$ cat src/rtl/cpu_mem_pkg.sv
// Shared types for the CPU-to-memory bridge: FSM state encoding and the reset instruction.
// Latency: none (declarations only). Backpressure: not applicable.
// Also holds a small helper that decodes whether the CPU is asking for a data access.
package cpu_mem_pkg;

    typedef enum logic [1:0] {
        IDLE  = 2'd0,
        DATA  = 2'd1,
        FETCH = 2'd2,
        DONE  = 2'd3
    } state_t;

    localparam logic [31:0] NOP_INSTR = 32'h0000_0013;
    localparam int          TIMER_W   = 8;

    function automatic logic is_data_req(input logic rd, input logic [3:0] we);
        return rd || (we != 4'b0000);
    endfunction

endpackage

$ cat src/rtl/bus_timer.sv
// Wait-cycle counter for an outstanding memory request; expired flags the last allowed cycle.
// Latency: expired is combinational from the current count and tick.
// Backpressure: none; clear has priority over tick.
module bus_timer
    import cpu_mem_pkg::*;
#(
    parameter int TIMEOUT = 255
) (
    input  logic clk,
    input  logic rst,
    input  logic clear,
    input  logic tick,
    output logic expired
);

    logic [TIMER_W-1:0] count;

    always_ff @(posedge clk) begin
        if (rst || clear) begin
            count <= '0;
        end else if (tick) begin
            count <= count + 1'b1;
        end
    end

    // Fires on the TIMEOUT-th consecutive unacknowledged cycle.
    assign expired = tick && (count == TIMER_W'(TIMEOUT - 1));

endmodule

$ cat src/rtl/cpu_mem_bridge.sv
// Arbitrates CPU fetch/load/store onto one memory port, data first then a pending fetch.
// Latency: 2 cycles request->DONE with immediate ack, 3 for data+fetch; DONE lasts one cycle.
// Backpressure: cpu_stall holds the CPU; mem_req held until mem_ack or TIMEOUT abort. Optional MISALIGN_CHK_EN.
module cpu_mem_bridge
    import cpu_mem_pkg::*;
#(
    parameter int MEM_AW  = 16,
    parameter int TIMEOUT = 255
) (
    input  logic              clk,
    input  logic              rst,
    input  logic              instr_read,
    input  logic [31:0]       instr_addr,
    input  logic              data_read,
    input  logic [3:0]        data_write,
    input  logic [31:0]       data_addr,
    input  logic [31:0]       data_in,
    output logic [31:0]       instr_out,
    output logic [31:0]       data_out,
    output logic              cpu_stall,
    output logic              bus_err,
    output logic              mem_req,
    output logic [3:0]        mem_we,
    output logic [MEM_AW-1:0] mem_addr,
    output logic [31:0]       mem_wdata,
    input  logic [31:0]       mem_rdata,
    input  logic              mem_ack
);

    state_t state, state_nxt;

    logic              pend_fetch;
    logic              misalign_q;
    logic [3:0]        data_we_q;
    logic [MEM_AW-1:0] data_addr_q;
    logic [MEM_AW-1:0] fetch_addr_q;
    logic [31:0]       wdata_q;

    logic data_req;
    logic any_req;
    logic misalign_now;
    logic accept;
    logic timer_clr;
    logic timer_exp;
    logic data_done;
    logic fetch_done;
    logic unused_addr_bits;

    assign data_req = is_data_req(data_read, data_write);
    assign any_req  = data_req || instr_read;
    assign accept   = (state == IDLE) && any_req;

`ifdef MISALIGN_CHK_EN
    assign misalign_now = data_req && (data_write == 4'b1111) && (data_addr[1:0] != 2'b00);
`else
    assign misalign_now = 1'b0;
`endif

    assign unused_addr_bits = ^{instr_addr[31:MEM_AW+2], instr_addr[1:0],
                                data_addr[31:MEM_AW+2], data_addr[1:0]};

    // A misaligned full-word store never reaches the memory port.
    assign mem_req   = ((state == DATA) && !misalign_q) || (state == FETCH);
    assign mem_wdata = wdata_q;

    bus_timer #(
        .TIMEOUT (TIMEOUT)
    ) u_timer (
        .clk     (clk),
        .rst     (rst),
        .clear   (timer_clr),
        .tick    (mem_req && !mem_ack),
        .expired (timer_exp)
    );

    always_comb begin
        state_nxt  = state;
        timer_clr  = 1'b0;
        data_done  = 1'b0;
        fetch_done = 1'b0;
        cpu_stall  = 1'b0;
        mem_we     = 4'b0000;
        mem_addr   = data_addr_q;
        case (state)
            IDLE: begin
                cpu_stall = any_req;
                if (data_req) begin
                    state_nxt = DATA;
                    timer_clr = 1'b1;
                end else if (instr_read) begin
                    state_nxt = FETCH;
                    timer_clr = 1'b1;
                end
            end
            DATA: begin
                cpu_stall = 1'b1;
                mem_we    = misalign_q ? 4'b0000 : data_we_q;
                mem_addr  = data_addr_q;
                if (misalign_q || mem_ack) begin
                    data_done = mem_ack && !misalign_q;
                    state_nxt = pend_fetch ? FETCH : DONE;
                    timer_clr = pend_fetch;
                end else if (timer_exp) begin
                    state_nxt = DONE;
                end
            end
            FETCH: begin
                cpu_stall = 1'b1;
                mem_addr  = fetch_addr_q;
                if (mem_ack) begin
                    fetch_done = 1'b1;
                    state_nxt  = DONE;
                end else if (timer_exp) begin
                    state_nxt = DONE;
                end
            end
            DONE: begin
                state_nxt = IDLE;
            end
            default: begin
                state_nxt = IDLE;
            end
        endcase
    end

    always_ff @(posedge clk) begin
        if (rst) begin
            state        <= IDLE;
            instr_out    <= NOP_INSTR;
            data_out     <= 32'h0;
            bus_err      <= 1'b0;
            pend_fetch   <= 1'b0;
            misalign_q   <= 1'b0;
            data_we_q    <= 4'b0000;
            data_addr_q  <= '0;
            fetch_addr_q <= '0;
            wdata_q      <= 32'h0;
        end else begin
            state   <= state_nxt;
            bus_err <= 1'b0;
            if (accept) begin
                data_addr_q  <= data_addr[MEM_AW+1:2];
                fetch_addr_q <= instr_addr[MEM_AW+1:2];
                data_we_q    <= data_write;
                wdata_q      <= data_in;
                pend_fetch   <= data_req && instr_read;
                misalign_q   <= misalign_now;
                bus_err      <= misalign_now;
            end
            if (data_done && (data_we_q == 4'b0000)) begin
                data_out <= mem_rdata;
            end
            if (fetch_done) begin
                instr_out  <= mem_rdata;
                pend_fetch <= 1'b0;
            end
            // Timeout leaves data_out/instr_out untouched and drops any queued fetch.
            if (timer_exp && (state_nxt == DONE)) begin
                bus_err    <= 1'b1;
                pend_fetch <= 1'b0;
            end
        end
    end

endmodule

$ cat config.mk
export PLATFORM = asap7
export DESIGN_NAME = cpu_mem_bridge
export DESIGN_NICKNAME = d
export VERILOG_FILES = /design/src/rtl/cpu_mem_pkg.sv /design/src/rtl/bus_timer.sv /design/src/rtl/cpu_mem_bridge.sv
export SDC_FILE = /design/constraint.sdc
export NUM_CORES = 1
export LEC_CHECK = 0
export ABC_AREA = 0
export BUFFER_PORTS_ARGS = -buffer_cell BUFx3_ASAP7_75t_R
export CAP_MARGIN = 0
export CORE_AREA = 1 1 11.8 19.9
export CORNER = WC
export DETAILED_ROUTE_END_ITERATION = 10
export DIE_AREA = 0 0 12.8 20.9
export GPL_ROUTABILITY_DRIVEN = 0
export GPL_TIMING_DRIVEN = 0
export PLACE_DENSITY = 0.73
export SLEW_MARGIN = 10
export SYNTH_ARGS = -nofsm -noshare
export SYNTH_HDL_FRONTEND = slang
export SYNTH_SLANG_ARGS = --single-unit
export TNS_END_PERCENT = 50
$ cat constraint.sdc
# times in ps, capacitances in fF
create_clock -name clk -period 1180 [get_ports clk]
set_clock_uncertainty 15 [all_clocks]
set_input_delay 236 -clock clk [delete_from_list [all_inputs] [get_ports clk]]
set_output_delay 236 -clock clk [all_outputs]
set_load 3 [all_outputs]
Word level (Yosys, flattened, before mapping)
Index checks and enable logic that the tools add are counted.
{ "totals": {"reg_bits": 144, "latch_bits": 0, "mem_bits_rw": 0, "mem_bits_ro": 0, "inputBits": 137, "out_inout_bits": 119, "wordCells": 50, "mem_count": 0} }
{ "classes": {"n_addsub": 1, "multipliers": 0, "n_div": 0, "magnitude_cmp": 0, "eq_ne": 5, "shifts": 0, "mux": 18, "n_bitwise": 0, "reduce_logical": 16} }
{ "op_table": {"columns": ["cell", "n"], "rows": [
  ["two-way mux 16 bit", 1],
  ["two-way mux 2 bit", 5],
  ["adder 8 x 1 -> 8 bit, second input constant", 1],
  ["== test 8 bit, second input constant", 1],
  ["two-way mux 1 bit", 8],
  ["one-hot mux 2 bit (4 select lines)", 1],
  ["== test 2 bit, second input constant", 3],
  ["logical AND 1 bit", 6],
  ["zero test 4 bit", 1],
  ["logical OR 1 bit", 4],
  ["two-way mux 4 bit", 1],
  ["one-hot mux 1 bit (2 select lines)", 2],
  ["nonzero test 4 bit", 1],
  ["OR reduction 3 bit", 1],
  ["== test 2 x 1 -> 1 bit, second input constant", 1],
  ["zero test 2 bit", 1],
  ["OR reduction 2 bit", 1],
  ["zero test 1 bit", 1]
]} }

Depth between registers and ports, before layout
Gate-level depths: netlist of the first run.
{ "depth": {"ltp_word": 10, "ltp_mapped": 8, "ltp_nobuf": 4} }

Modules after synthesis
A second synthesis of the first run with hierarchy kept.
{ "hier_totals": {"hier_cells": 788, "hier_area_um2": 96.403} }
{ "by_module_without_submodules": {"columns": ["mod", "instances", "cells_per_inst", "area_per_inst_um2", "seq_area_each_um2"], "rows": [
  ["cpu_mem_bridge", 1, 752, 91.271, 39.658],
  ["bus_timer", 1, 36, 5.132, 2.333]
]} }

Worst setup path before layout of the first run
No wires, ideal clock.
{ "synth_timing": {"path_kind": "input port to output port", "startpoint": "input port data_read", "endpoint": "output port cpu_stall", "arrival_ps": 486.3, "t_required_ps": 929.0, "setup_slack_ps": 442.7, "path_stages": 5, "path_buffers": 2, "cell_sequence": "OR5x1 OAI21x1 BUFx6f BUFx2 NAND2x1"} }
{ "synth_via": {"elab_chain_len": 3} }
{ "synth_rtl": {"columns": ["element", "line", "rtl"], "rows": [
  ["from (decl)", "cpu_mem_bridge.sv:14", "input logic data_read,"],
  ["logical OR 1 bit", "cpu_mem_pkg.sv:17", "return rd || (we != 4'b0000);"],
  ["logical OR 1 bit", "cpu_mem_bridge.sv:50", "assign any_req = data_req || instr_read;"],
  ["one-hot mux 1 bit (2 select lines)", "cpu_mem_bridge.sv:84", "case (state)"],
  ["to (decl)", "cpu_mem_bridge.sv:20", "output logic cpu_stall,"]
]} }
No other way between the ends.

Final worst setup path of the first run
{ "layout_timing": {"startpoint": "input port data_write[2]", "endpoint": "output port cpu_stall"} }
{ "layout_via": {"elab_chain_len": 4} }
{ "layout_rtl": {"columns": ["element", "line", "rtl"], "rows": [
  ["from (decl)", "cpu_mem_bridge.sv:15", "input logic [3:0] data_write,"],
  ["nonzero test 4 bit", "cpu_mem_pkg.sv:17", null],
  ["logical OR 1 bit", "cpu_mem_pkg.sv:17", null],
  ["logical OR 1 bit", "cpu_mem_bridge.sv:50", null],
  ["one-hot mux 1 bit (2 select lines)", "cpu_mem_bridge.sv:84", null]
]} }
No other way between the ends.

==> reports/metrics.yaml, run 1 <==
fin_util_pct: 62.44
cts_sinks: 144
portBuffers: 223
core_area_um2: 200.2
layout_setup_ws_ps: 360.7
avgSynthCellArea_um2: 0.1238
io-pin-count: 256
required_ps: 929
p_int_uw: 228.7
ff2ff_path_depth: 8
power_uw: 313.7
seq_power_share_pct: 42.7
crit_path_max_fanout: 10
crit_slowest_cell: "OR5x1"
drc: 0
viasPerCell: 5.893
power.density_nw_per_um2: 2510
fill_cells: 1123
p_leak_uw: 1.823
crit-reg2reg-launch: "state[1]$_SDFF_PP0_"
grt-ovfl-total: 0
wl_um: 2166
grt_max_degree: 17
irDropWorstVdd_uv: 2408
post_drt_wl_per_cell_um: 1.848
grt_pass1_wl_um: 3383
whs_path_depth: 2
rows: 69
synth-seq-area-share_pct: 43.54
hold_viol: 0
synth_area_um2: 96.43
relSlewSlack_pct: 56.37
rsz0062_at_grt: "no"
area_delta_synth_final_pct: 29.62
path_buf_inv: 4
fin_crit_ps: 819.3
syn-num-nets: 916
dp_cells: 1140
fmax_ghz: 1.221
setup_violations: 0
crit_family: "buffers and inverters"
path_cells: "BUFx3, OR5x1, OAI21x1, BUFx6f, BUFx2, NAND2x1, BUFx3"
synth_cells: 779
synthDistinctLibCells: 25
clk_pin_slew_ps: 23
drive_gt1_share_pct: 55.90
yosys_warnings: 1
cts_buffers: 17
power_frac_clock_pct: 33.8
dr.first_iter.drc_count: 109
die-area_um2: 267.5
postCtsResizedCells: 0
min_to: "u_timer.count[5]$_SDFFE_PP0P_"
cts_tree: "built"
ant_nets: 0
cts-htree-levels: 4
place_ws_ps: 359.7
crit_type: "input pin to primary output"
hp-class: "flop to flop"
diodes: 0
hpwl_um: 1713
fp.dieW_um: 12.80
worstPathArrival_ps: 568
ctsHoldBuffers: 0
maxCapViolations: 0
initial_utilization_pct: 48.17
min_from: "u_timer.count[5]$_SDFFE_PP0P_"
vias: 6907
run_status: "completed"
final_nets: 1158
power_frac_comb_pct: 23.5
worst_slew_pin_slew_ps: 139.6
end_kind: "primary output"
critPathMostFrequentCell: "BUFx3"
stdcell_count: 1172
r2r-end: "data_out[28]$_SDFFE_PP0P_"
clock_latency_ps: 123
synth_seq_cells: 144
p_sw_uw: 83.17
cts-root-buf: "BUFx4"
postCtsSetupBuffers: 0
track_usage_pct: 9.986
start_kind: "input pin"
slew_violations: 0
die_h_um: 20.90
max_stage_delay_ps: 89
grt_pass1_vias: 7070
finalCritPeriodShare_pct: 69.43
tns_ps: 0
r2r_slack_ps: 730
dr.pass1.iters: 4
ctsLongestPathBuffers: 2
switching_share_pct: 26.51
[routing by layer]
metal  part of all wire, %  wire length, µm  global-route usage, %
M2                      31              673                  16.96
M3                      52             1123                  21.85
M4                     9.5              205                  4.689
M5                     7.5              163                  5.038
M6                       0                0                      0
M7                       0                0                      0
[synthesized netlist by cell type]
cell,n,share of area [%]
AND2x2,4,0.36
AND3x1,22,2.0
AND3x4,1,0.21
AND4x1,1,0.11
AO21x1,7,0.64
AOI21x1,18,2.2
BUFx12f,4,1.1
BUFx2,160,12
BUFx3,11,1.0
BUFx4f,1,0.12
BUFx6f,1,0.15
DFFHQNx1,144,44
INVx1,104,4.7
INVx2,1,0.060
NAND2x1,139,13
NOR2x1,5,0.45
OA211x2,130,16
OA21x2,1,0.11
OAI21x1,3,0.36
OR2x2,5,0.45
OR3x1,5,0.45
OR4x1,4,0.42
OR5x1,4,0.48
XNOR2x2,1,0.17
XOR2x2,3,0.50
[per-stage QoR]
| step | hold WS, ps | area [µm²] |
|---|---|---|
| floorplan | 79.88 | 96.43 |
| global placement | 84.79 | 120.0 |
| detailed placement | 84.60 | 120.0 |
| CTS | 86.53 | 125.0 |
| global route | 90.56 | 125.0 |
| finish | 84.97 | 125.0 |
[power groups by stage]
stage / logic [µW] / registers [µW] / clock network (µW)
after detailed placement: 74.2 / 137 / 0
after global placement: 74.0 / 137 / 0
after global routing: 77.4 / 134 / 111
after CTS: 74.6 / 134 / 107
final: 73.8 / 134 / 106
after floorplan: 50.8 / 137 / 0
[state kept, by name, summed over array words and instances (netlist names)]
name / cells
state: 2
u_timer.count: 8
data_out: 32
pend_fetch: 1
instr_out: 32
bus_err: 1
mem_wdata: 32
data_we_q: 4
fetch_addr_q: 16
data_addr_q: 16
[worst reg2reg max path: cells and delay by family, from the launching register on]
family,cells,stage delay (ps)
buffers and inverters,5,202
AND/OR/NAND/NOR,2,98
flip-flops,1,74
AO/OA/AOI/OAI,1,41
[cells by family (layout without fill, tap and decap cells)]
family,count (synthesis),after routing,synth area share (%)
AO/OA/AOI/OAI,159,159,19.01
XOR/XNOR,4,4,0.6653
flip-flops,144,144,43.54
buffers and inverters,282,537,19.23
AND/OR/NAND/NOR,190,190,17.55
[area by class of cell]
type,count,area (µm²),area share (%)
sequential,144,41.99,33.59
inverter,105,4.607,3.686
clock buffer,25,4.476,3.581
buffer,177,13.94,11.15
tap,138,4.024,3.219
timing repair buffer,223,19.51,15.61
multi-input combinational,353,35.90,28.72
clock inverter,7,0.5540,0.4433
[layout by cell type (no fill, tap or decap)]
master / count
OAI21x1: 3
XOR2x2: 3
OR4x1: 4
OR5x1: 4
OA211x2: 130
BUFx4: 1
OA21x2: 1
INVx1: 104
BUFx3: 234
BUFx2: 162
DFFHQNx1: 144
OR3x1: 5
INVx3: 6
XNOR2x2: 1
NAND2x1: 139
AOI21x1: 18
AND3x1: 22
AND2x2: 4
BUFx10: 19
BUFx12f: 4
AO21x1: 7
NOR2x1: 5
AND4x1: 1
BUFx6f: 1
INVx6: 1
BUFx4f: 4
INVx2: 1
OR2x2: 5
AND3x4: 1
[worst max path at each step]
stage | from | endpoint | slack, ps | depth (start not counted)
2_1_floorplan | data_read | cpu_stall | 443 | 5
5_1_grt | data_write[2] | cpu_stall | 350 | 7
3_5_place_dp | data_write[2] | cpu_stall | 360 | 7
4_1_cts | data_write[2] | cpu_stall | 358 | 7
6_report | data_write[2] | cpu_stall | 361 | 7
3_3_place_gp | data_write[2] | cpu_stall | 358 | 7
Note: power is estimated with default switching activity, not from simulation.
==> run 2: changes to the inputs <==
CORE_AREA = 1 1 12 20.3   (was 1 1 11.8 19.9)
DIE_AREA = 0 0 13 21.3   (was 0 0 12.8 20.9)
clock period = 750 ps   (was 1180 ps; I/O delays follow)
==> run 2 against run 1 <==
Sequential power up 57%. Global-route usage down 0.16 points. Critical endpoint is now mem_addr[14]. Critical path type is now flop to primary output. Utilization down 3.0 points. Largest cell class unchanged. Sequential cell count unchanged. Total power up 55%. Final area about the same. Wire length up 0.92%.
==> reports/metrics.yaml, run 2 (synthesis gave the netlist of run 1 again) <==
fin_crit_ps: 685.9
max_stage_delay_ps: 101
min_from: "rst"
final_nets: 1158
crit-reg2reg-launch: "state[1]$_SDFF_PP0_"
rsz0062_at_grt: "no"
area_delta_synth_final_pct: 29.53
wl_um: 2186
fp.dieW_um: 13
vias: 7052
irDropWorstVdd_uv: 2563
place_area_um2: 120.1
ff2ff_path_depth: 8
clk_pin_slew_ps: 22
crit_path_max_fanout: 10
ant_nets: 0
rows: 71
cts_sinks: 144
portBuffers: 223
clock_latency_ps: 123
whs_path_depth: 2
initial_utilization_pct: 45.89
cts-htree-levels: 4
viasPerCell: 6.002
required_ps: 585
worstPathArrival_ps: 521
relSlewSlack_pct: 57.08
path_cells: "BUFx2, NAND2x1, BUFx2, AOI21x1, BUFx3"
grt_pass1_wl_um: 3439
io-pin-count: 256
tns_ps: 0
worst_slew_pin_slew_ps: 137.3
cts_tree: "built"
start_kind: "flop"
track_usage_pct: 9.825
dr_wl_m4_um: 197
setup_violations: 0
power.density_nw_per_um2: 3899
die_h_um: 21.30
grt_max_degree: 17
wl_m3_um: 1152
die-area_um2: 276.9
drc: 0
drive_gt1_share_pct: 55.86
wl_m2_um: 696
crit_type: "flop to primary output"
grt_pass1_vias: 7003
maxCapViolations: 0
mostFrequentLayoutCells: "BUFx3, BUFx2, DFFHQNx1"
path_buf_inv: 3
fill_cells: 1179
r2r_slack_ps: 305
end_kind: "primary output"
finalCritPeriodShare_pct: 91.45
dr.pass1.iters: 4
diodes: 0
core_area_um2: 210.1
postCtsSetupBuffers: 0
p_leak_uw: 1.818
cts_buffers: 17
slew_violations: 0
hp-class: "input pin to flop"
crit_family: "buffers and inverters"
fmax_ghz: 1.458
postCtsResizedCells: 0
run_status: "completed"
hpwl_um: 1721
hold_viol: 0
critPathMostFrequentCell: "BUFx2"
post_drt_wl_per_cell_um: 1.860
design_area_um2: 124.9
cts-root-buf: "BUFx4"
dr.first_iter.drc_count: 119
r2r-end: "data_out[6]$_SDFFE_PP0P_"
layout_commonest_cell: "BUFx3"
grt-ovfl-total: 0
min_to: "state[1]$_SDFF_PP0_"
crit_slowest_cell: "DFFHQNx1"
ctsLongestPathBuffers: 2
ctsHoldBuffers: 0
run 2: changes by cell type in the layout (fill, tap and decap cells not counted):
cell | before | now
INVx6 | 1 | 0
INVx3 | 6 | 3
BUFx4f | 4 | 8
BUFx10 | 19 | 17
BUFx2 | 162 | 163
run 2: layout make-up:
cell class / instances / area, µm² / area share, %
sequential: 144 / 41.99 / 33.62
multi-input combinational: 353 / 35.90 / 28.74
timing repair buffer: 223 / 19.51 / 15.62
buffer: 177 / 13.94 / 11.16
clock buffer: 28 / 4.607 / 3.689
inverter: 105 / 4.607 / 3.689
tap: 142 / 4.141 / 3.315
clock inverter: 3 / 0.2187 / 0.1751
run 2: stage by stage:
| stage | instances | worst slack (ps) | util (%) | power [µW] | hold WS, ps |
|---|---|---|---|---|---|
| after global routing | 1175 | 33.02 | 59.44 | 502.0 | 27.71 |
| final | 1175 | 64.13 | 59.44 | 487.0 | 34.78 |
| after floorplan | 779 | 184.7 | - | 294.3 | 79.88 |
| after global placement | 1144 | 92.58 | 57.14 | 331.9 | 84.82 |
| after detailed placement | 1144 | 97.81 | 57.14 | 332.2 | 85.85 |
| after CTS | 1175 | 52.85 | 59.44 | 490.6 | 30.95 |
run 2: where the power goes:
group / switching, µW / leakage, µW / internal, µW
Clock: 65.8 / 0.0930 / 95.2
Combinational: 51.4 / 1.33 / 62.8
Sequential: 10.2 / 0.393 / 200
run 2: worst max path at each step:
stage                             start            to  slack [ps]  cells after the start
finish              state[0]$_SDFF_PP0_  mem_addr[14]          64                      5
global placement              data_read     cpu_stall          93                      7
floorplan                     data_read     cpu_stall         185                      5
global route        state[0]$_SDFF_PP0_  mem_addr[13]          33                      5
CTS                 state[0]$_SDFF_PP0_  mem_addr[14]          53                      5
detailed placement            data_read     cpu_stall          98                      7
run 2: routing by layer:
| metal | track usage (%) | share of wire (%) |
|---|---|---|
| M3 | 21.45 | 53 |
| M7 | 0 | 0 |
| M5 | 4.548 | 6.4 |
| M6 | 0 | 0 |
| M4 | 3.964 | 9.0 |
| M2 | 17.71 | 32 |
run 2: worst register-to-register path, stage delays in order, from the launching register on:
cell and delay, ps:
DFFHQNx1 74, BUFx3 39, INVx2 34, OR5x1 66, BUFx3 46, BUFx3 57, NAND2x1 25, OA211x2 42
BUFx2 26
==> run 3: changes to the inputs <==
ABC_AREA = 1   (was 0)
CORE_AREA = 1 1 12.2 20.6   (was 1 1 12 20.3)
DIE_AREA = 0 0 13.2 21.6   (was 0 0 13 21.3)
==> run 3 against run 2 <==
Sequential cell count unchanged. Final area up 4.2%. Die area up 3.0%. Maximum frequency up 2.3%. Area after synthesis up 3.5%. Critical path depth up 1. Setup slack better by 16 ps. Hold slack better by 5.5 ps. Sequential share of layout area down 1.3 points. Utilization up 0.73 points. Critical path type unchanged. Critical endpoint is now cpu_stall. Largest power group unchanged.
==> reports/metrics.yaml, run 3 <==
clk_pin_slew_ps: 24
drc: 0
netlist_top_cells_area: "DFFHQNx1, NOR2x1, OAI21x1"
io-pin-count: 256
synthDistinctLibCells: 27
dr.first_iter.drc_count: 50
end_kind: "primary output"
max_stage_delay_ps: 118
drive_gt1_share_pct: 48.32
hpwl_um: 1745
yosys_warnings: 1
fin_crit_ps: 670.3
die_h_um: 21.60
yosysMostFrequentCell: "DFFHQNx1"
avgSynthCellArea_um2: 0.1272
synth_cells: 785
synth_top_area_share_pct: 42.06
post_drt_wl_per_cell_um: 1.819
worstPathArrival_ps: 505
final_nets: 1164
synth_area_um2: 99.83
area_delta_synth_final_pct: 30.35
cts_sinks: 144
syn-num-nets: 922
cts-htree-levels: 4
initial_utilization_pct: 46.16
min_to: "mem_wdata[11]$_SDFFE_PP0P_"
path_cells: "AND3x4, AOI21x1, BUFx6f, BUFx3, NAND2x1, BUFx3"
cts_tree: "built"
start_kind: "flop"
slew_violations: 0
rsz0062_at_grt: "no"
crit_family: "buffers and inverters"
vias: 6867
path_buf_inv: 3
r2r_slack_ps: 321
hp-class: "input pin to flop"
multi_input_area_um2: 47.69
wl_um: 2152
cts-root-buf: "BUFx4"
wl_m3_um: 1103
critPathMostFrequentCell: "BUFx3"
r2r-end: "data_out[14]$_SDFFE_PP0P_"
maxCapViolations: 0
holdWs_ps: 40.32
crit_slowest_cell: "DFFHQNx1"
power.density_nw_per_um2: 4375
worst_slew_pin_slew_ps: 116.7
crit_path_max_fanout: 10
core_area_um2: 216.3
fmax_ghz: 1.492
setup_violations: 0
die-area_um2: 285.1
mostFrequentLayoutCells: "BUFx3, DFFHQNx1, NOR2x1"
grt-ovfl-total: 0
p_leak_uw: 1.877
synth-seq-area-share_pct: 42.06
irDropWorstVdd_uv: 3491
tns_ps: 0
whs_path_depth: 3
fill_cells: 1163
finalCritPeriodShare_pct: 89.37
grt_pass1_wl_um: 3425
fp.dieW_um: 13.20
portBuffers: 223
required_ps: 585
run_status: "completed"
wl_m2_um: 748
cts_buffers: 17
layout_commonest_cell: "BUFx3"
ff2ff_path_depth: 7
clock_latency_ps: 123
async_flop_share_pct: 0
grt_pass1_vias: 6930
dr.pass1.iters: 3
hold_viol: 0
ctsLongestPathBuffers: 2
regArea_um2: 41.99
postCtsResizedCells: 0
grt_max_degree: 17
relSlewSlack_pct: 63.53
stdcell_count: 1183
synth_seq_cells: 144
ant_nets: 0
ys_top_cells_by_count: "DFFHQNx1, NOR2x1, INVx1"
viasPerCell: 5.805
min_from: "data_in[11]"
crit_type: "flop to primary output"
crit-reg2reg-launch: "state[0]$_SDFF_PP0_"
rows: 72
ctsHoldBuffers: 0
dr_wl_m4_um: 184
synth_flop_cell: "DFFHQNx1"
postCtsSetupBuffers: 0
dp_cells: 1152
yosys.area.top_type: "DFFHQNx1"
track_usage_pct: 9.515
diodes: 0
-- run 3: cell count changes in the layout (fill, tap and decap cells not counted), sizes merged, moves of 49 or more --
cell / before / now
AND2: 4 / 73
AO21: 7 / 56
BUF: 428 / 297
NAND2: 139 / 14
NOR2: 5 / 169
OA21: 1 / 59
OA211: 130 / 0
OAI21: 3 / 72
-- run 3: worst register-to-register path, stage delays in order (launching register included) --
cell and delay, ps:
DFFHQNx1 121, INVx5 33, NAND2x2 44, NOR2x2 32, NAND2x2 57, BUFx6f 56, NOR2x1 34, NOR2x2 17
-- run 3: power breakdown --
group | internal (µW) | switching [µW]
Sequential | 205 | 8.82
Combinational | 68.4 | 73.3
Clock | 143 | 69.2
Total | 416 | 151
-- run 3: per-layer routing --
metal  vias up  share of wire [%]  GRT usage (%)
M7           -                  0              0
M6           0                  0              0
M5           0                5.4          3.633
M4         116                8.6          4.404
M3         337                 51          20.84
M2        3528                 35          17.42
M1        2886                  -              -
-- run 3: through the flow --
stage	area [µm²]	worst slack (ps)	utilization (%)	total power (µW)
final	130.1	79.73	60.17	569.3
after global routing	130.1	51.20	60.17	585.4
after CTS	130.1	68.60	60.17	573.4
after detailed placement	123.5	138.0	57.13	364.6
after global placement	123.5	138.5	57.13	364.2
after floorplan	99.83	227.0	-	320.3
-- run 3: how the worst max path moves through the flow --
| stage | start | to | slack [ps] | depth (start not counted) |
|---|---|---|---|---|
| 2_1_floorplan | data_write[1] | cpu_stall | 227 | 6 |
| 3_3_place_gp | data_write[3] | cpu_stall | 139 | 8 |
| 3_5_place_dp | data_write[3] | cpu_stall | 138 | 8 |
| 4_1_cts | state[0]$_SDFF_PP0_ | cpu_stall | 69 | 6 |
| 5_1_grt | state[0]$_SDFF_PP0_ | cpu_stall | 51 | 6 |
| 6_report | state[0]$_SDFF_PP0_ | cpu_stall | 80 | 6 |
-- run 3: cells by family (layout without fill, tap and decap cells) --
group	after synthesis	after routing	share of synthesized area, %
AO/OA/AOI/OAI	196	196	20.81
XOR/XNOR	4	4	0.6426
buffers and inverters	173	427	10.17
flip-flops	144	144	42.06
AND/OR/NAND/NOR	268	268	26.32
-- run 3: final cells by class --
type                       count  share of cell area [%]
inverter                     128                   4.359
clock buffer                  29                   4.952
clock inverter                 2                  0.1120
timing repair buffer         223                   14.99
buffer                        45                   3.440
multi-input combinational    468                   36.65
sequential                   144                   32.27
tap                          144                   3.227
